### src/rtl/sipo_pkg.sv
// Shared constants and sizing helpers for the serial-to-parallel deserialiser.
package sipo_pkg;

  // Bit-order encodings for the MSB_FIRST parameter.
  localparam bit SIPO_MSB_FIRST = 1'b1;
  localparam bit SIPO_LSB_FIRST = 1'b0;

  // Beats needed to fill one output word.
  function automatic int unsigned beats_of(input int unsigned width, input int unsigned lanes);
    return (lanes == 0) ? 0 : width / lanes;
  endfunction

  // Width of a counter that can hold 0..beats_of(width, lanes).
  function automatic int unsigned cnt_width(input int unsigned width, input int unsigned lanes);
    return $clog2(beats_of(width, lanes) + 1);
  endfunction

endpackage

### src/rtl/sipo_deser_if.sv
// Input beat and output word handshakes of the deserialiser, bundled as one interface.
interface sipo_deser_if #(
  parameter int unsigned WIDTH = 8,
  parameter int unsigned LANES = 1
);

  localparam int unsigned CW = sipo_pkg::cnt_width(WIDTH, LANES);

  logic             in_valid;
  logic             in_ready;
  logic [LANES-1:0] in_data;
  logic             in_last;
  logic             out_valid;
  logic             out_ready;
  logic [WIDTH-1:0] out_data;
  logic [CW-1:0]    out_beats;
  logic             out_last;

  // Upstream serial source plus downstream word sink.
  modport master (
    output in_valid, in_data, in_last, out_ready,
    input  in_ready, out_valid, out_data, out_beats, out_last
  );

  // The deserialiser itself.
  modport slave (
    input  in_valid, in_data, in_last, out_ready,
    output in_ready, out_valid, out_data, out_beats, out_last
  );

endinterface

### src/rtl/sipo_accum.sv
// Beat accumulator: shifts beats in, counts them and produces the justified, zero-padded word
// on the beat that completes it.
module sipo_accum
  import sipo_pkg::*;
#(
  parameter int unsigned WIDTH     = 8,
  parameter int unsigned LANES     = 1,
  parameter bit          MSB_FIRST = SIPO_MSB_FIRST,
  localparam int unsigned BEATS    = beats_of(WIDTH, LANES),
  localparam int unsigned CW       = cnt_width(WIDTH, LANES)
) (
  input  logic             clk,
  input  logic             rst,
  input  logic             beat_en,
  input  logic [LANES-1:0] in_data,
  input  logic             in_last,
  output logic [WIDTH-1:0] word,
  output logic [CW-1:0]    beats,
  output logic             word_done
);

  logic [WIDTH-1:0] acc_q, acc_d;
  logic [CW-1:0]    cnt_q, cnt_d;
  logic [WIDTH-1:0] shifted;
  int unsigned      pad_bits;

  // Accumulator with the incoming beat already shifted in.
  if (BEATS == 1) begin : g_single
    assign shifted = in_data;
  end else if (MSB_FIRST) begin : g_msb
    assign shifted = {acc_q[WIDTH-LANES-1:0], in_data};
  end else begin : g_lsb
    assign shifted = {in_data, acc_q[WIDTH-1:LANES]};
  end

  assign word_done = beat_en && ((cnt_q == CW'(BEATS - 1)) || in_last);
  assign beats     = cnt_q + CW'(1);

  // Justify a short word: since acc restarts from zero, moving the filled part to its
  // final position leaves zeros in the unused beats.
  always_comb begin
    pad_bits = (BEATS - 1 - 32'(cnt_q)) * LANES;
    if (MSB_FIRST) begin
      word = shifted << pad_bits;
    end else begin
      word = shifted >> pad_bits;
    end
  end

  // Next accumulator/counter: shift on a plain beat, clear on the completing beat.
  always_comb begin
    acc_d = acc_q;
    cnt_d = cnt_q;
    if (beat_en) begin
      if (word_done) begin
        acc_d = '0;
        cnt_d = '0;
      end else begin
        acc_d = shifted;
        cnt_d = cnt_q + CW'(1);
      end
    end
  end

  // Accumulator and beat counter registers.
  always_ff @(posedge clk) begin
    if (rst) begin
      acc_q <= '0;
      cnt_q <= '0;
    end else begin
      acc_q <= acc_d;
      cnt_q <= cnt_d;
    end
  end

endmodule

### src/rtl/sipo_deser.sv
// Serial-to-parallel deserialiser: assembles LANES-bit beats into WIDTH-bit words and holds
// each word in an output register until downstream takes it.
module sipo_deser
  import sipo_pkg::*;
#(
  parameter int unsigned WIDTH     = 8,
  parameter int unsigned LANES     = 1,
  parameter bit          MSB_FIRST = SIPO_MSB_FIRST
) (
  input  logic        clk,
  input  logic        rst,
  sipo_deser_if.slave bus
);

  localparam int unsigned CW = cnt_width(WIDTH, LANES);

  if ((LANES < 1) || (LANES > WIDTH) || ((WIDTH % LANES) != 0)) begin : g_bad_params
    $error("sipo_deser: WIDTH must be a non-zero multiple of LANES");
  end

  logic             in_ready;
  logic             beat_en;
  logic [WIDTH-1:0] word;
  logic [CW-1:0]    beats;
  logic             word_done;

  logic             out_valid_q;
  logic [WIDTH-1:0] out_data_q;
  logic [CW-1:0]    out_beats_q;
  logic             out_last_q;

  // A held word blocks new beats unless it is leaving this cycle.
  assign in_ready = !out_valid_q || bus.out_ready;
  assign beat_en  = bus.in_valid && in_ready;

  sipo_accum #(
    .WIDTH     (WIDTH),
    .LANES     (LANES),
    .MSB_FIRST (MSB_FIRST)
  ) u_accum (
    .clk       (clk),
    .rst       (rst),
    .beat_en   (beat_en),
    .in_data   (bus.in_data),
    .in_last   (bus.in_last),
    .word      (word),
    .beats     (beats),
    .word_done (word_done)
  );

  // Output register: a completing beat loads (even during a transfer); a bare transfer
  // only drops valid, keeping the last word's fields visible.
  always_ff @(posedge clk) begin
    if (rst) begin
      out_valid_q <= 1'b0;
      out_data_q  <= '0;
      out_beats_q <= '0;
      out_last_q  <= 1'b0;
    end else if (word_done) begin
      out_valid_q <= 1'b1;
      out_data_q  <= word;
      out_beats_q <= beats;
      out_last_q  <= bus.in_last;
    end else if (out_valid_q && bus.out_ready) begin
      out_valid_q <= 1'b0;
    end
  end

  assign bus.in_ready  = in_ready;
  assign bus.out_valid = out_valid_q;
  assign bus.out_data  = out_data_q;
  assign bus.out_beats = out_beats_q;
  assign bus.out_last  = out_last_q;

endmodule

### src/flat_wrapper.sv
// flat-port wrapper written by rule: the top's interface ports become plain ports
module sipo_deser_flat import sipo_pkg::*;
#(
  parameter int unsigned WIDTH     = 8,
  parameter int unsigned LANES     = 1,
  parameter bit          MSB_FIRST = SIPO_MSB_FIRST
)
  (clk, rst, bus_in_valid, bus_in_data, bus_in_last, bus_out_ready, bus_in_ready, bus_out_valid, bus_out_data, bus_out_beats, bus_out_last);
  sipo_deser_if #(.WIDTH(WIDTH), .LANES(LANES)) bus_i ();
  input  logic clk;
  input  logic rst;
  input wire logic [$bits(bus_i.in_valid)-1:0] bus_in_valid;
  input wire logic [$bits(bus_i.in_data)-1:0] bus_in_data;
  input wire logic [$bits(bus_i.in_last)-1:0] bus_in_last;
  input wire logic [$bits(bus_i.out_ready)-1:0] bus_out_ready;
  output wire logic [$bits(bus_i.in_ready)-1:0] bus_in_ready;
  output wire logic [$bits(bus_i.out_valid)-1:0] bus_out_valid;
  output wire logic [$bits(bus_i.out_data)-1:0] bus_out_data;
  output wire logic [$bits(bus_i.out_beats)-1:0] bus_out_beats;
  output wire logic [$bits(bus_i.out_last)-1:0] bus_out_last;
  assign bus_i.in_valid = bus_in_valid;
  assign bus_i.in_data = bus_in_data;
  assign bus_i.in_last = bus_in_last;
  assign bus_i.out_ready = bus_out_ready;
  assign bus_in_ready = bus_i.in_ready;
  assign bus_out_valid = bus_i.out_valid;
  assign bus_out_data = bus_i.out_data;
  assign bus_out_beats = bus_i.out_beats;
  assign bus_out_last = bus_i.out_last;
  sipo_deser #(.WIDTH(WIDTH), .LANES(LANES), .MSB_FIRST(MSB_FIRST)) u_core (.clk(clk), .rst(rst), .bus(bus_i));
endmodule
### config.mk
export PLATFORM = ihp-sg13g2
export DESIGN_NAME = sipo_deser_flat
export DESIGN_NICKNAME = d
export VERILOG_FILES = /design/src/rtl/sipo_pkg.sv /design/src/rtl/sipo_deser_if.sv /design/src/rtl/sipo_accum.sv /design/src/rtl/sipo_deser.sv /design/src/flat_wrapper.sv
export SDC_FILE = /design/constraint.sdc
export NUM_CORES = 1
export LEC_CHECK = 0
export BUFFER_PORTS_ARGS = -buffer_cell sg13g2_buf_2
export CORE_AREA = 18 18 97 100
export DETAILED_ROUTE_END_ITERATION = 12
export DIE_AREA = 0 0 115 118
export HOLD_SLACK_MARGIN = 0.05
export PLACE_DENSITY = 0.76
export SYNTH_ARGS = -nofsm -noshare
export SYNTH_HDL_FRONTEND = slang
export SYNTH_SLANG_ARGS = --single-unit
### constraint.sdc
create_clock -name clk -period 0.9 [get_ports clk]
set_input_delay 0 -clock clk [delete_from_list [all_inputs] [get_ports clk]]
set_output_delay 0 -clock clk [all_outputs]
set_load 0.02 [all_outputs]
### ihp-sg13g2_excerpts/config.mk
# From ihp-sg13g2/config.mk (excerpt)
# The design's config.mk overrides what is set with ?=.
export DONT_USE_CELLS += \
sg13g2_lgcp_1 \
sg13g2_sighold \
sg13g2_slgcp_1 \
sg13g2_dfrbp_2
export IO_PLACER_V ?= Metal2
export IO_PLACER_H ?= Metal3
export CORE_MARGIN ?= 17.5
export PLACE_DENSITY ?= 0.65
export MIN_ROUTING_LAYER    ?= Metal2
export MAX_ROUTING_LAYER    ?= Metal5
### ihp-sg13g2_excerpts/tech.lef
# From ihp-sg13g2/lef/sg13g2_tech.lef (excerpt)
LAYER Metal2
  TYPE ROUTING ;
  DIRECTION VERTICAL ;
  PITCH 0.48 ;
  WIDTH 0.20 ;
END Metal2
LAYER Metal3
  TYPE ROUTING ;
  DIRECTION HORIZONTAL ;
  PITCH 0.42 ;
  WIDTH 0.20 ;
END Metal3
LAYER Metal4
  TYPE ROUTING ;
  DIRECTION VERTICAL ;
  PITCH 0.48 ;
  WIDTH 0.20 ;
END Metal4
LAYER Metal5
  TYPE ROUTING ;
  DIRECTION HORIZONTAL ;
  PITCH 0.42 ;
  WIDTH 0.20 ;
END Metal5
# From ihp-sg13g2/lef/sg13g2_stdcell.lef (excerpt)
SITE CoreSite
  CLASS CORE ;
  SIZE 0.48 BY 3.78 ;
END CoreSite
### ihp-sg13g2_excerpts/setRC.tcl
# From ihp-sg13g2/setRC.tcl (excerpt)
# kohm/um and pF/um, for estimates until the routed wires are extracted.
set_layer_rc -layer Metal2 -resistance 2.53519E-03 -capacitance 1.69121E-04
set_layer_rc -layer Metal3 -resistance 1.54329E-03 -capacitance 1.82832E-04
set_layer_rc -layer Metal4 -resistance 6.31424E-04 -capacitance 1.66454E-04
set_layer_rc -layer Metal5 -resistance 6.84051E-04 -capacitance 8.57431E-05
set_wire_rc -signal -resistance 2.07259E-03 -capacitance 1.73072E-04
set_wire_rc -clock -resistance 2.48603E-03 -capacitance 1.44812E-04
### ihp-sg13g2_excerpts/cells.lib
/* Parts of the Liberty data used for synthesis and timing (excerpt, values as in the source).
   Cells: for some kinds of gate, the type with the most total area after synthesis. Some cells of
   the worst setup path after synthesis are included. Some of that path's arcs have their delay
   table, in full. The other tables are samples, cut to their first index points. Everything else is
   left out. */
/* ihp-sg13g2/lib/sg13g2_stdcell_typ_1p20V_25C.lib */
library (sg13g2_stdcell_typ_1p20V_25C) {
  delay_model : table_lookup;
  capacitive_load_unit (1,pf);
  leakage_power_unit : "1pW";
  time_unit : "1ns";
  voltage_unit : "1V";
  nom_temperature : 25;
  nom_voltage : 1.2;
  operating_conditions (sg13g2_stdcell_typ_1p20V_25C) {
    process : 1;
    temperature : 25;
    voltage : 1.2;
  }
  lu_table_template (TIMING_DELAY_7x7ds1) {
    variable_1 : input_net_transition;
    variable_2 : total_output_net_capacitance;
  }
  power_lut_template (passive_POWER_7x1ds1) {
    variable_1 : input_transition_time;
  }
  cell (sg13g2_a21oi_1) {
    area : 9.072;
    cell_leakage_power : 114.477;
    pin (Y) {
      direction : "output";
      function : "!((A1*A2)+B1)";
      max_capacitance : 0.3;
    }
    pin (A1) {
      direction : "input";
      capacitance : 0.00301392;
      rise_capacitance : 0.00298592;
      fall_capacitance : 0.00304192;
    }
    pin (A2) {
      direction : "input";
      capacitance : 0.00304949;
      rise_capacitance : 0.00309582;
      fall_capacitance : 0.00300316;
    }
    pin (B1) {
      direction : "input";
      capacitance : 0.00287829;
      rise_capacitance : 0.0029488;
      fall_capacitance : 0.00280779;
    }
  }
  cell (sg13g2_a21oi_2) {
    area : 14.5152;
    pin (Y) {
      direction : "output";
      function : "!((A1*A2)+B1)";
      max_capacitance : 0.6;
      timing () {
        related_pin : "A1";
        timing_sense : negative_unate;
        timing_type : combinational;
        cell_fall (TIMING_DELAY_7x7ds1) {
          index_1 ("0.0186, 0.0966, 0.174, 0.3294, 0.6408, 1.263, 2.5074");
          index_2 ("0.001, 0.0468, 0.078, 0.1296, 0.216, 0.36, 0.6");
          values ( \
            "0.0360945, 0.133629, 0.197825, 0.303535, 0.480483, 0.774502, 1.26474", \
            "0.0637239, 0.17566, 0.240317, 0.346135, 0.522742, 0.817585, 1.30751", \
            "0.0806653, 0.212489, 0.280869, 0.38807, 0.564745, 0.85905, 1.34941", \
            "0.103948, 0.270867, 0.350547, 0.467041, 0.647822, 0.942339, 1.43191", \
            "0.136403, 0.357858, 0.45845, 0.598073, 0.801582, 1.10925, 1.60085", \
            "0.179835, 0.48178, 0.614215, 0.795996, 1.04603, 1.40259, 1.93011", \
            "0.237309, 0.647697, 0.831107, 1.07427, 1.40553, 1.85557, 2.48591" \
          );
        }
      }
    }
    pin (A1) {
      direction : "input";
      capacitance : 0.00581304;
      rise_capacitance : 0.00575811;
      fall_capacitance : 0.00586796;
    }
    pin (A2) {
      direction : "input";
      capacitance : 0.00608028;
      rise_capacitance : 0.00617136;
      fall_capacitance : 0.0059892;
    }
    pin (B1) {
      direction : "input";
      capacitance : 0.00564011;
      rise_capacitance : 0.00578165;
      fall_capacitance : 0.00549856;
    }
  }
  cell (sg13g2_buf_16) {
    area : 45.36;
    pin (X) {
      direction : "output";
      function : "A";
      max_capacitance : 4.8;
      timing () {
        related_pin : "A";
        timing_sense : positive_unate;
        timing_type : combinational;
        cell_rise (TIMING_DELAY_7x7ds1) {
          index_1 ("0.0186, 0.0966, 0.174, 0.3294, 0.6408, 1.263, 2.5074");
          index_2 ("0.001, 0.3744, 0.624, 1.0368, 1.728, 2.88, 4.8");
          values ( \
            "0.0559696, 0.129942, 0.174003, 0.246122, 0.366899, 0.567565, 0.901839", \
            "0.09361, 0.168776, 0.212744, 0.284899, 0.405533, 0.606663, 0.940961", \
            "0.118026, 0.195208, 0.238981, 0.311206, 0.431669, 0.632459, 0.966917", \
            "0.153532, 0.234971, 0.278392, 0.350112, 0.470125, 0.670778, 1.00496", \
            "0.20233, 0.294003, 0.336776, 0.408536, 0.527923, 0.72739, 1.06152", \
            "0.267844, 0.375442, 0.419163, 0.490642, 0.60992, 0.808407, 1.14129", \
            "0.357741, 0.487835, 0.534002, 0.609052, 0.728364, 0.926306, 1.25873" \
          );
        }
      }
    }
    pin (A) {
      direction : "input";
      capacitance : 0.0170499;
      rise_capacitance : 0.0173358;
      fall_capacitance : 0.016764;
    }
  }
  cell (sg13g2_dfrbpq_1) {
    area : 48.9888;
    cell_leakage_power : 510.516;
    pin (Q) {
      direction : "output";
      function : "IQ";
      max_capacitance : 0.3;
    }
    pin (CLK) {
      direction : "input";
      capacitance : 0.00276968;
      rise_capacitance : 0.00296935;
      fall_capacitance : 0.00253673;
      internal_power () {
        rise_power (passive_POWER_7x1ds1) {
          index_1 ("0.0186, 0.0966");
          values ( \
            "0.0110468, 0.0106605" \
          );
        }
      }
    }
    pin (D) {
      direction : "input";
      capacitance : 0.00141962;
      rise_capacitance : 0.00140953;
      fall_capacitance : 0.00142972;
    }
    pin (RESET_B) {
      direction : "input";
      capacitance : 0.00508666;
      rise_capacitance : 0.00509659;
      fall_capacitance : 0.00507838;
    }
    ff (IQ,IQN) {
      clear : "RESET_B'";
      clocked_on : "CLK";
      next_state : "D";
    }
  }
  cell (sg13g2_mux4_1) {
    area : 38.1024;
    cell_leakage_power : 464.975;
    pin (X) {
      direction : "output";
      function : "(A0*(!S0*!S1))+(A1*(S0*!S1))+(A2*(!S0*S1))+(A3*(S0*S1))";
      max_capacitance : 0.3;
    }
    pin (A0) {
      direction : "input";
      capacitance : 0.0027824;
      rise_capacitance : 0.00282588;
      fall_capacitance : 0.00273892;
    }
    pin (A1) {
      direction : "input";
      capacitance : 0.00275974;
      rise_capacitance : 0.00280055;
      fall_capacitance : 0.00271894;
    }
    pin (A2) {
      direction : "input";
      capacitance : 0.00278105;
      rise_capacitance : 0.0028228;
      fall_capacitance : 0.0027393;
    }
    pin (A3) {
      direction : "input";
      capacitance : 0.00284281;
      rise_capacitance : 0.00288339;
      fall_capacitance : 0.00280222;
    }
    pin (S0) {
      direction : "input";
      capacitance : 0.00824878;
      rise_capacitance : 0.00983066;
      fall_capacitance : 0.0066669;
    }
    pin (S1) {
      direction : "input";
      capacitance : 0.00501805;
      rise_capacitance : 0.0050733;
      fall_capacitance : 0.0049628;
    }
  }
  cell (sg13g2_o21ai_1) {
    area : 9.072;
    cell_leakage_power : 126.64;
    pin (Y) {
      direction : "output";
      function : "!((A1+A2)*B1)";
      max_capacitance : 0.3;
    }
    pin (A1) {
      direction : "input";
      capacitance : 0.00337155;
      rise_capacitance : 0.00346418;
      fall_capacitance : 0.00327892;
    }
    pin (A2) {
      direction : "input";
      capacitance : 0.0033406;
      rise_capacitance : 0.00352754;
      fall_capacitance : 0.00315366;
    }
    pin (B1) {
      direction : "input";
      capacitance : 0.00320963;
      rise_capacitance : 0.00329962;
      fall_capacitance : 0.00311964;
    }
  }
  cell (sg13g2_or4_1) {
    area : 14.5152;
    pin (X) {
      direction : "output";
      function : "(A+B+C+D)";
      max_capacitance : 0.3;
      timing () {
        related_pin : "A";
        timing_sense : positive_unate;
        timing_type : combinational;
        cell_fall (TIMING_DELAY_7x7ds1) {
          index_1 ("0.0186, 0.0966, 0.174, 0.3294, 0.6408, 1.263, 2.5074");
          index_2 ("0.001, 0.0234, 0.039, 0.0648, 0.108, 0.18, 0.3");
          values ( \
            "0.186325, 0.273292, 0.314355, 0.376627, 0.47518, 0.635858, 0.90263", \
            "0.21251, 0.299456, 0.341238, 0.403, 0.501472, 0.662333, 0.928837", \
            "0.231399, 0.318971, 0.360401, 0.422785, 0.520952, 0.681753, 0.948369", \
            "0.259576, 0.349301, 0.391453, 0.454151, 0.552887, 0.713769, 0.980452", \
            "0.297874, 0.392412, 0.436033, 0.500334, 0.599201, 0.760749, 1.0277", \
            "0.342544, 0.448359, 0.494647, 0.560988, 0.661532, 0.823234, 1.09098", \
            "0.390952, 0.517973, 0.570618, 0.642783, 0.748923, 0.912335, 1.18113" \
          );
        }
      }
    }
    pin (A) {
      direction : "input";
      capacitance : 0.00258785;
      rise_capacitance : 0.00260102;
      fall_capacitance : 0.00257468;
    }
    pin (B) {
      direction : "input";
      capacitance : 0.00249715;
      rise_capacitance : 0.00253225;
      fall_capacitance : 0.00246206;
    }
    pin (C) {
      direction : "input";
      capacitance : 0.00246439;
      rise_capacitance : 0.00251537;
      fall_capacitance : 0.00241342;
    }
    pin (D) {
      direction : "input";
      capacitance : 0.00238229;
      rise_capacitance : 0.00248657;
      fall_capacitance : 0.00227801;
    }
  }
}
Word level (Yosys, flattened, before mapping)

Index checks and enable logic that the tools add are counted.

Memories kept: 0
Latch bits: 0
Memory bits (read-only): 0
Flip-flop bits (word level): 25
Bits of input ports: 6
Output and inout port bits: 15
RAM bits: 0

Reduce and logical (&&, ||, !) cells: 7
Shift-type cells: 1
Multiply operators: 0
Add/subtract/negate cells: 2
Bitwise operators: 0
Multiplexer cells: 4
Equality and inequality tests: 1
$lt $le $gt $ge: 0
Div/mod/pow operators: 0

Operators by type and width:

| cell                | number |
|---|---|
| $shl 8x32->8        | 1 |
| $mux 7              | 1 |
| $sub 3x4->5 const A | 1 |
| $add 4x1->4 const B | 1 |
| $eq 4x3->1 const B  | 1 |
| $mux 4              | 1 |
| $logic_and 1x1->1   | 3 |
| $logic_or 1x1->1    | 2 |
| $mux 1              | 2 |
| $reduce_bool 2->1   | 1 |
| $logic_not 1->1     | 1 |

Logic depth before layout (Yosys ltp)

Depth in word-level cells: 5
Mapped depth: 7

Cells and area by module

From an unflattened synthesis, not the netlist that was laid out.

Cells, all modules: 157
Area, all modules: 2650.4 sq um

By module, submodules not included:

| module     | cells each | area an instance (sq um) | instances |
|---|---|---|---|
| sipo_accum | 95         | 1438.4                   | 1 |
| sipo_deser | 62         | 1212.0                   | 1 |

Worst setup path after synthesis

OpenSTA, ideal clock, no wires.

Path kind: reg-to-reg
From: register u_core.u_accum.cnt_q[1]
To: register u_core.out_data_q[4], in the netlist u_core.bus.out_data[4]
Cell stages (with the launch flop): 7
Buffers on the path: 2
Setup time: 126 ps
Arrival: 824 ps
Path slack: -51 ps
Cells stage by stage: dfrbpq_1 > buf_16 > and2_1 > buf_8 > a21oi_2 > or4_1 > a21oi_1

Longest elaborated chain between the ends: 3

RTL lines:

| element                                             | line             | source |
|---|---|---|
| from (decl)                                         | sipo_accum.sv:23 | `logic [CW-1:0] cnt_q, cnt_d;` |
| from (signal assigned)                              | sipo_accum.sv:72 | `cnt_q <= cnt_d;` |
| branches (longest 3 deep; another with $sub 3x4->5) | n/a              |  |
| to (signal assigned)                                | sipo_deser.sv:61 | `out_data_q <= word;` |
| to (decl)                                           | sipo_deser.sv:28 | `logic [WIDTH-1:0] out_data_q;` |

Parallel ways; which one is timed is not known.
A chain may end at the register's enable or synchronous reset.

Worst setup path after layout

From: register u_core.u_accum.cnt_q[1]
To: register u_core.out_data_q[2], in the netlist u_core.bus.out_data[2]

Same word-level chain as after synthesis.

The excerpt's cells in the synthesized netlist

Cells by type:

| cell                          | number | total area (sq um) |
|---|---|---|
| dfrbpq_1                      | 25     | 1224.7 |
| a21oi_1                       | 25     | 226.8 |
| o21ai_1                       | 15     | 136.1 |
| mux4_1                        | 3      | 114.3 |
| buf_16                        | 2      | 90.7 |
| or4_1                         | 3      | 43.5 |
| a21oi_2                       | 1      | 14.5 |
| types not in the excerpt (25) | 81     | 849.1 |
| total                         | 155    | 2699.8 |

Worst setup path after synthesis, arc by arc

OpenSTA, ideal clock, no wires.

Path kind: reg-to-reg
Launch clock arrival: 0.0000 ns

Arcs:

| cell     | arc      | transitions  | input transition (ns) | fanout | load (pF) | cell delay (ns) | output arrival (ns) |
|---|---|---|---|---|---|---|---|
| dfrbpq_1 | CLK -> Q | rise -> rise | 0.0000                | 1      | 0.0173    | 0.1948          | 0.1948 |
| buf_16   | A -> X   | rise -> rise | 0.0798                | 6      | 0.0430    | 0.0939          | 0.2888 |
| and2_1   | B -> X   | rise -> rise | 0.0274                | 1      | 0.0087    | 0.0980          | 0.3868 |
| buf_8    | A -> X   | rise -> rise | 0.0502                | 6      | 0.0237    | 0.0801          | 0.4669 |
| a21oi_2  | A1 -> Y  | rise -> fall | 0.0267                | 6      | 0.0214    | 0.0830          | 0.5500 |
| or4_1    | A -> X   | fall -> fall | 0.0870                | 1      | 0.0030    | 0.2172          | 0.7672 |
| a21oi_1  | A1 -> Y  | fall -> rise | 0.0423                | 1      | 0.0014    | 0.0572          | 0.8244 |

Arrival: 0.8244 ns
Required time: 0.7738 ns
Path slack: -0.0505 ns

==> impl_metrics.py <==
metrics = {
    "status": {
        "status": "complete, but fails checks",
        "violations": "setup timing",
    },
    "clock_network": {
        "root_buffer": "buf_4",
        "cts_tree": "built",
        "cts_buffers": 5,
        "cts.reportedPaths.clkPinSlew_ps": 50,
        "clkLatencyLatePin_ps": 200,
        "clockBufferDepth": 2,
        "htree_levels": 2,
        "clock_sinks": 25,
    },
    "sta": {
        "fin_crit_ps": 976,
        "fmax_mhz": 1020,
        "slew_headroom": 0.926,
        "drv_fanout": 0,
        "timing.final.crit_share": 1.08,
        "report.final.slew_viol_count": 0,
        "finalSetupViolCount": 15,
        "rsz0062_at_grt": "true",
        "hold_viol": 0,
        "fin_ws_ps": -75.8,
        "max_slew.worst_pin.slew_ps": 186,
        "clock_skew_ps": 3.54,
    },
    "final_layout": {
        "nets": 246,
        "finish.utilization": 0.557,
        "syn_to_final_growth_pct": 29.0,
        "fillers": 346,
        "final_common_cell": "buf_1",
        "final_cell_mix": "buf_1 (30), tiehi (25), a21oi_1 (23), buf_2 (23), dfrbpq_1 (21)",
        "diodes": 0,
        "drive_above_1_share": 0.241,
    },
    "detailed_routing": {
        "drtPass1Iterations": 4,
        "vias": 1401,
        "drt_iter0_drc": 89,
        "vias_per_cell": 5.81,
        "ant_nets": 0,
        "drc": 0,
        "wl_per_cell_um": 21.5,
        "finalWirelength_um": 5190,
    },
    "synth": {
        "syn_area_um2": 2700,
        "ys_top_cells_by_area": "dfrbpq_1 (45%), a21oi_1 (8.4%), o21ai_1 (5.0%), mux4_1 (4.2%), mux2_1 (4.0%)",
        "syn_avg_cell_area_um2": 17.4,
        "synth-seq-area-share": 0.454,
        "synthFlopType": "dfrbpq_1",
        "ys_ff_latch": 25,
        "yosysWarnings": 1,
        "synth_top_area_cell": "dfrbpq_1",
        "synth_cell_type_count": 32,
        "synthCells": 155,
        "yosysTopAreaCellShare": 0.454,
    },
    "power": {
        "p_leak_nw": 192,
        "power.density_nw_per_um2": 638,
        "combinationalPowerShare": 0.098,
        "finalPower_mw": 2.22,
        "power.switching_mw": 0.383,
        "intPower_mw": 1.84,
        "swShare": 0.172,
        "p_clk_frac": 0.210,
        "power_frac_seq": 0.692,
        "worst_ir_drop_vdd_mv": 5.40,
    },
    "global_routing": {
        "grtUsageTotal": 0.0529,
        "antenna_found_initial": 0,
        "grt_overflow": 0,
        "grt_pass1_wl_um": 8100,
        "grt_max_degree": 9,
        "grt_pass1_vias": 1385,
    },
    "worst_setup_path": {
        "crit_arrival_ps": 1050,
        "timing_worst_setup_path_type": "flip-flop to flip-flop",
        "cp_slowest_cell": "dfrbpq_2",
        "crit_path_max_fanout": 5,
        "cpPeakStageDelay_ps": 230,
        "path_cells": "buf_1 > nor2b_1 > a22oi_1 > or4_1 > a21oi_1",
        "critPathLaunchType": "flip-flop",
        "worstPathRequired_ps": 970,
        "endpoint_kind": "flip-flop",
    },
    "flow_run": {
        "drv_cap": 0,
    },
    "floorplanning": {
        "initial_core_util": 0.432,
        "fp.dieArea_um2": 13600,
        "fp-row-count": 21,
        "io_pins": 21,
        "tap_cells": 0,
        "coreArea_um2": 6250,
        "die_w_um": 115,
        "die_y_um": 118,
    },
    "placement": {
        "port_buffers": 20,
        "gp_congestion": 0.457,
        "dp_hpwl_um": 3840,
        "pre_cts_ws_ps": -37.0,
    },
    "hold_path": {
        "min_path_type": "input pin to flip-flop",
    },
}
-- final cells by class --
class                   instances  area [µm²]  share of cell area
flip-flops and latches         25        1230               0.354
tie cells                      25         181              0.0521
repair buffers                 67         699               0.201
inverters                       2        10.9             0.00313
clock inverters                 3        16.3             0.00469
clock buffers                   5        72.6              0.0208
multi-input cells             114        1270               0.365
-- per-layer routing --
metal	up-vias	routed length, µm	track usage
Metal2	633	2880	0.132
Metal4	0	217	0.00408
Metal1	727	-	-
Metal5	-	0	0
Metal3	41	2100	0.0803
-- worst max-delay path: cells and delay by family (launching register included) --
family                 cells  cell delay [ps]
AOI/OAI and AO/OA          2              160
buffers and inverters      1              130
DFF                        1              230
and+or+nand+nor            2              340
-- power groups by stage --
stage	Sequential [mW]	Combinational (mW)	Clock, mW
after global placement	1.56	0.188	0
after detailed placement	1.56	0.190	0
after global routing	1.54	0.236	0.512
final	1.54	0.217	0.466
after floorplan	1.57	0.120	0
after CTS	1.54	0.205	0.473
-- metrics by stage --
stage	setup TNS, ps	instance area [µm²]	cells	hold slack [ps]
floorplan	-34.3	2880	179	111
global placement	-26.8	3150	217	243
detailed placement	-96.4	3150	217	247
CTS	-51.6	3370	234	54.5
global route	-1390	3480	241	60.3
finish	-311	3480	241	48.8
-- what timing repair did --
item | CTS | global route
pin swaps | 4 | 16
hold buffers | 3 | 0
hold endpoints to repair | 4 | 0
gates resized for setup | 8 | 11
setup endpoints to repair | 14 | 20
setup buffers | 6 | 7
-- sequential cells by signal, summed over array words and instances, names as in the netlist --
| register | count |
|---|---|
| u_core.bus.out_data | 8 |
| u_core.bus.out_valid | 1 |
| u_core.u_accum.cnt_q | 4 |
| u_core.bus.out_last | 1 |
| u_core.u_accum.acc_q | 7 |
| u_core.bus.out_beats | 4 |
-- Yosys cell counts, types with 3 or more instances --
cell type / n
nor2_1: 4
nand4_1: 3
o21ai_1: 15
buf_8: 3
nand2_1: 14
dfrbpq_1: 25
or4_1: 3
nor3_1: 3
and2_1: 4
a21oi_1: 25
buf_2: 3
a221oi_1: 3
mux4_1: 3
buf_1: 5
nand3_1: 11
mux2_1: 6
nor2b_1: 5
-- worst paths after layout --
path                            from                       to  slack, ps  cells after the start
max          u_core.u_accum.cnt_q[1]   u_core.bus.out_data[2]        -80                      5
min                     bus_in_valid      u_core.bus.out_last         50                      3
max reg2reg  u_core.u_accum.cnt_q[1]   u_core.bus.out_data[2]        -80                      5
min reg2reg  u_core.bus.out_beats[3]  u_core.bus.out_beats[3]        300                      2
-- logic make-up (layout without fill, tap and decap cells) --
group,after synthesis,after routing,share of synthesized area
compound gates,46,46,0.165
xor+xnor,1,1,0.00538
buf+inv,15,77,0.0874
flops,25,25,0.454
mux,9,9,0.0827
other cells,1,25,0.00269
simple gates,58,58,0.204
Note: power is estimated with default switching activity, not from simulation.
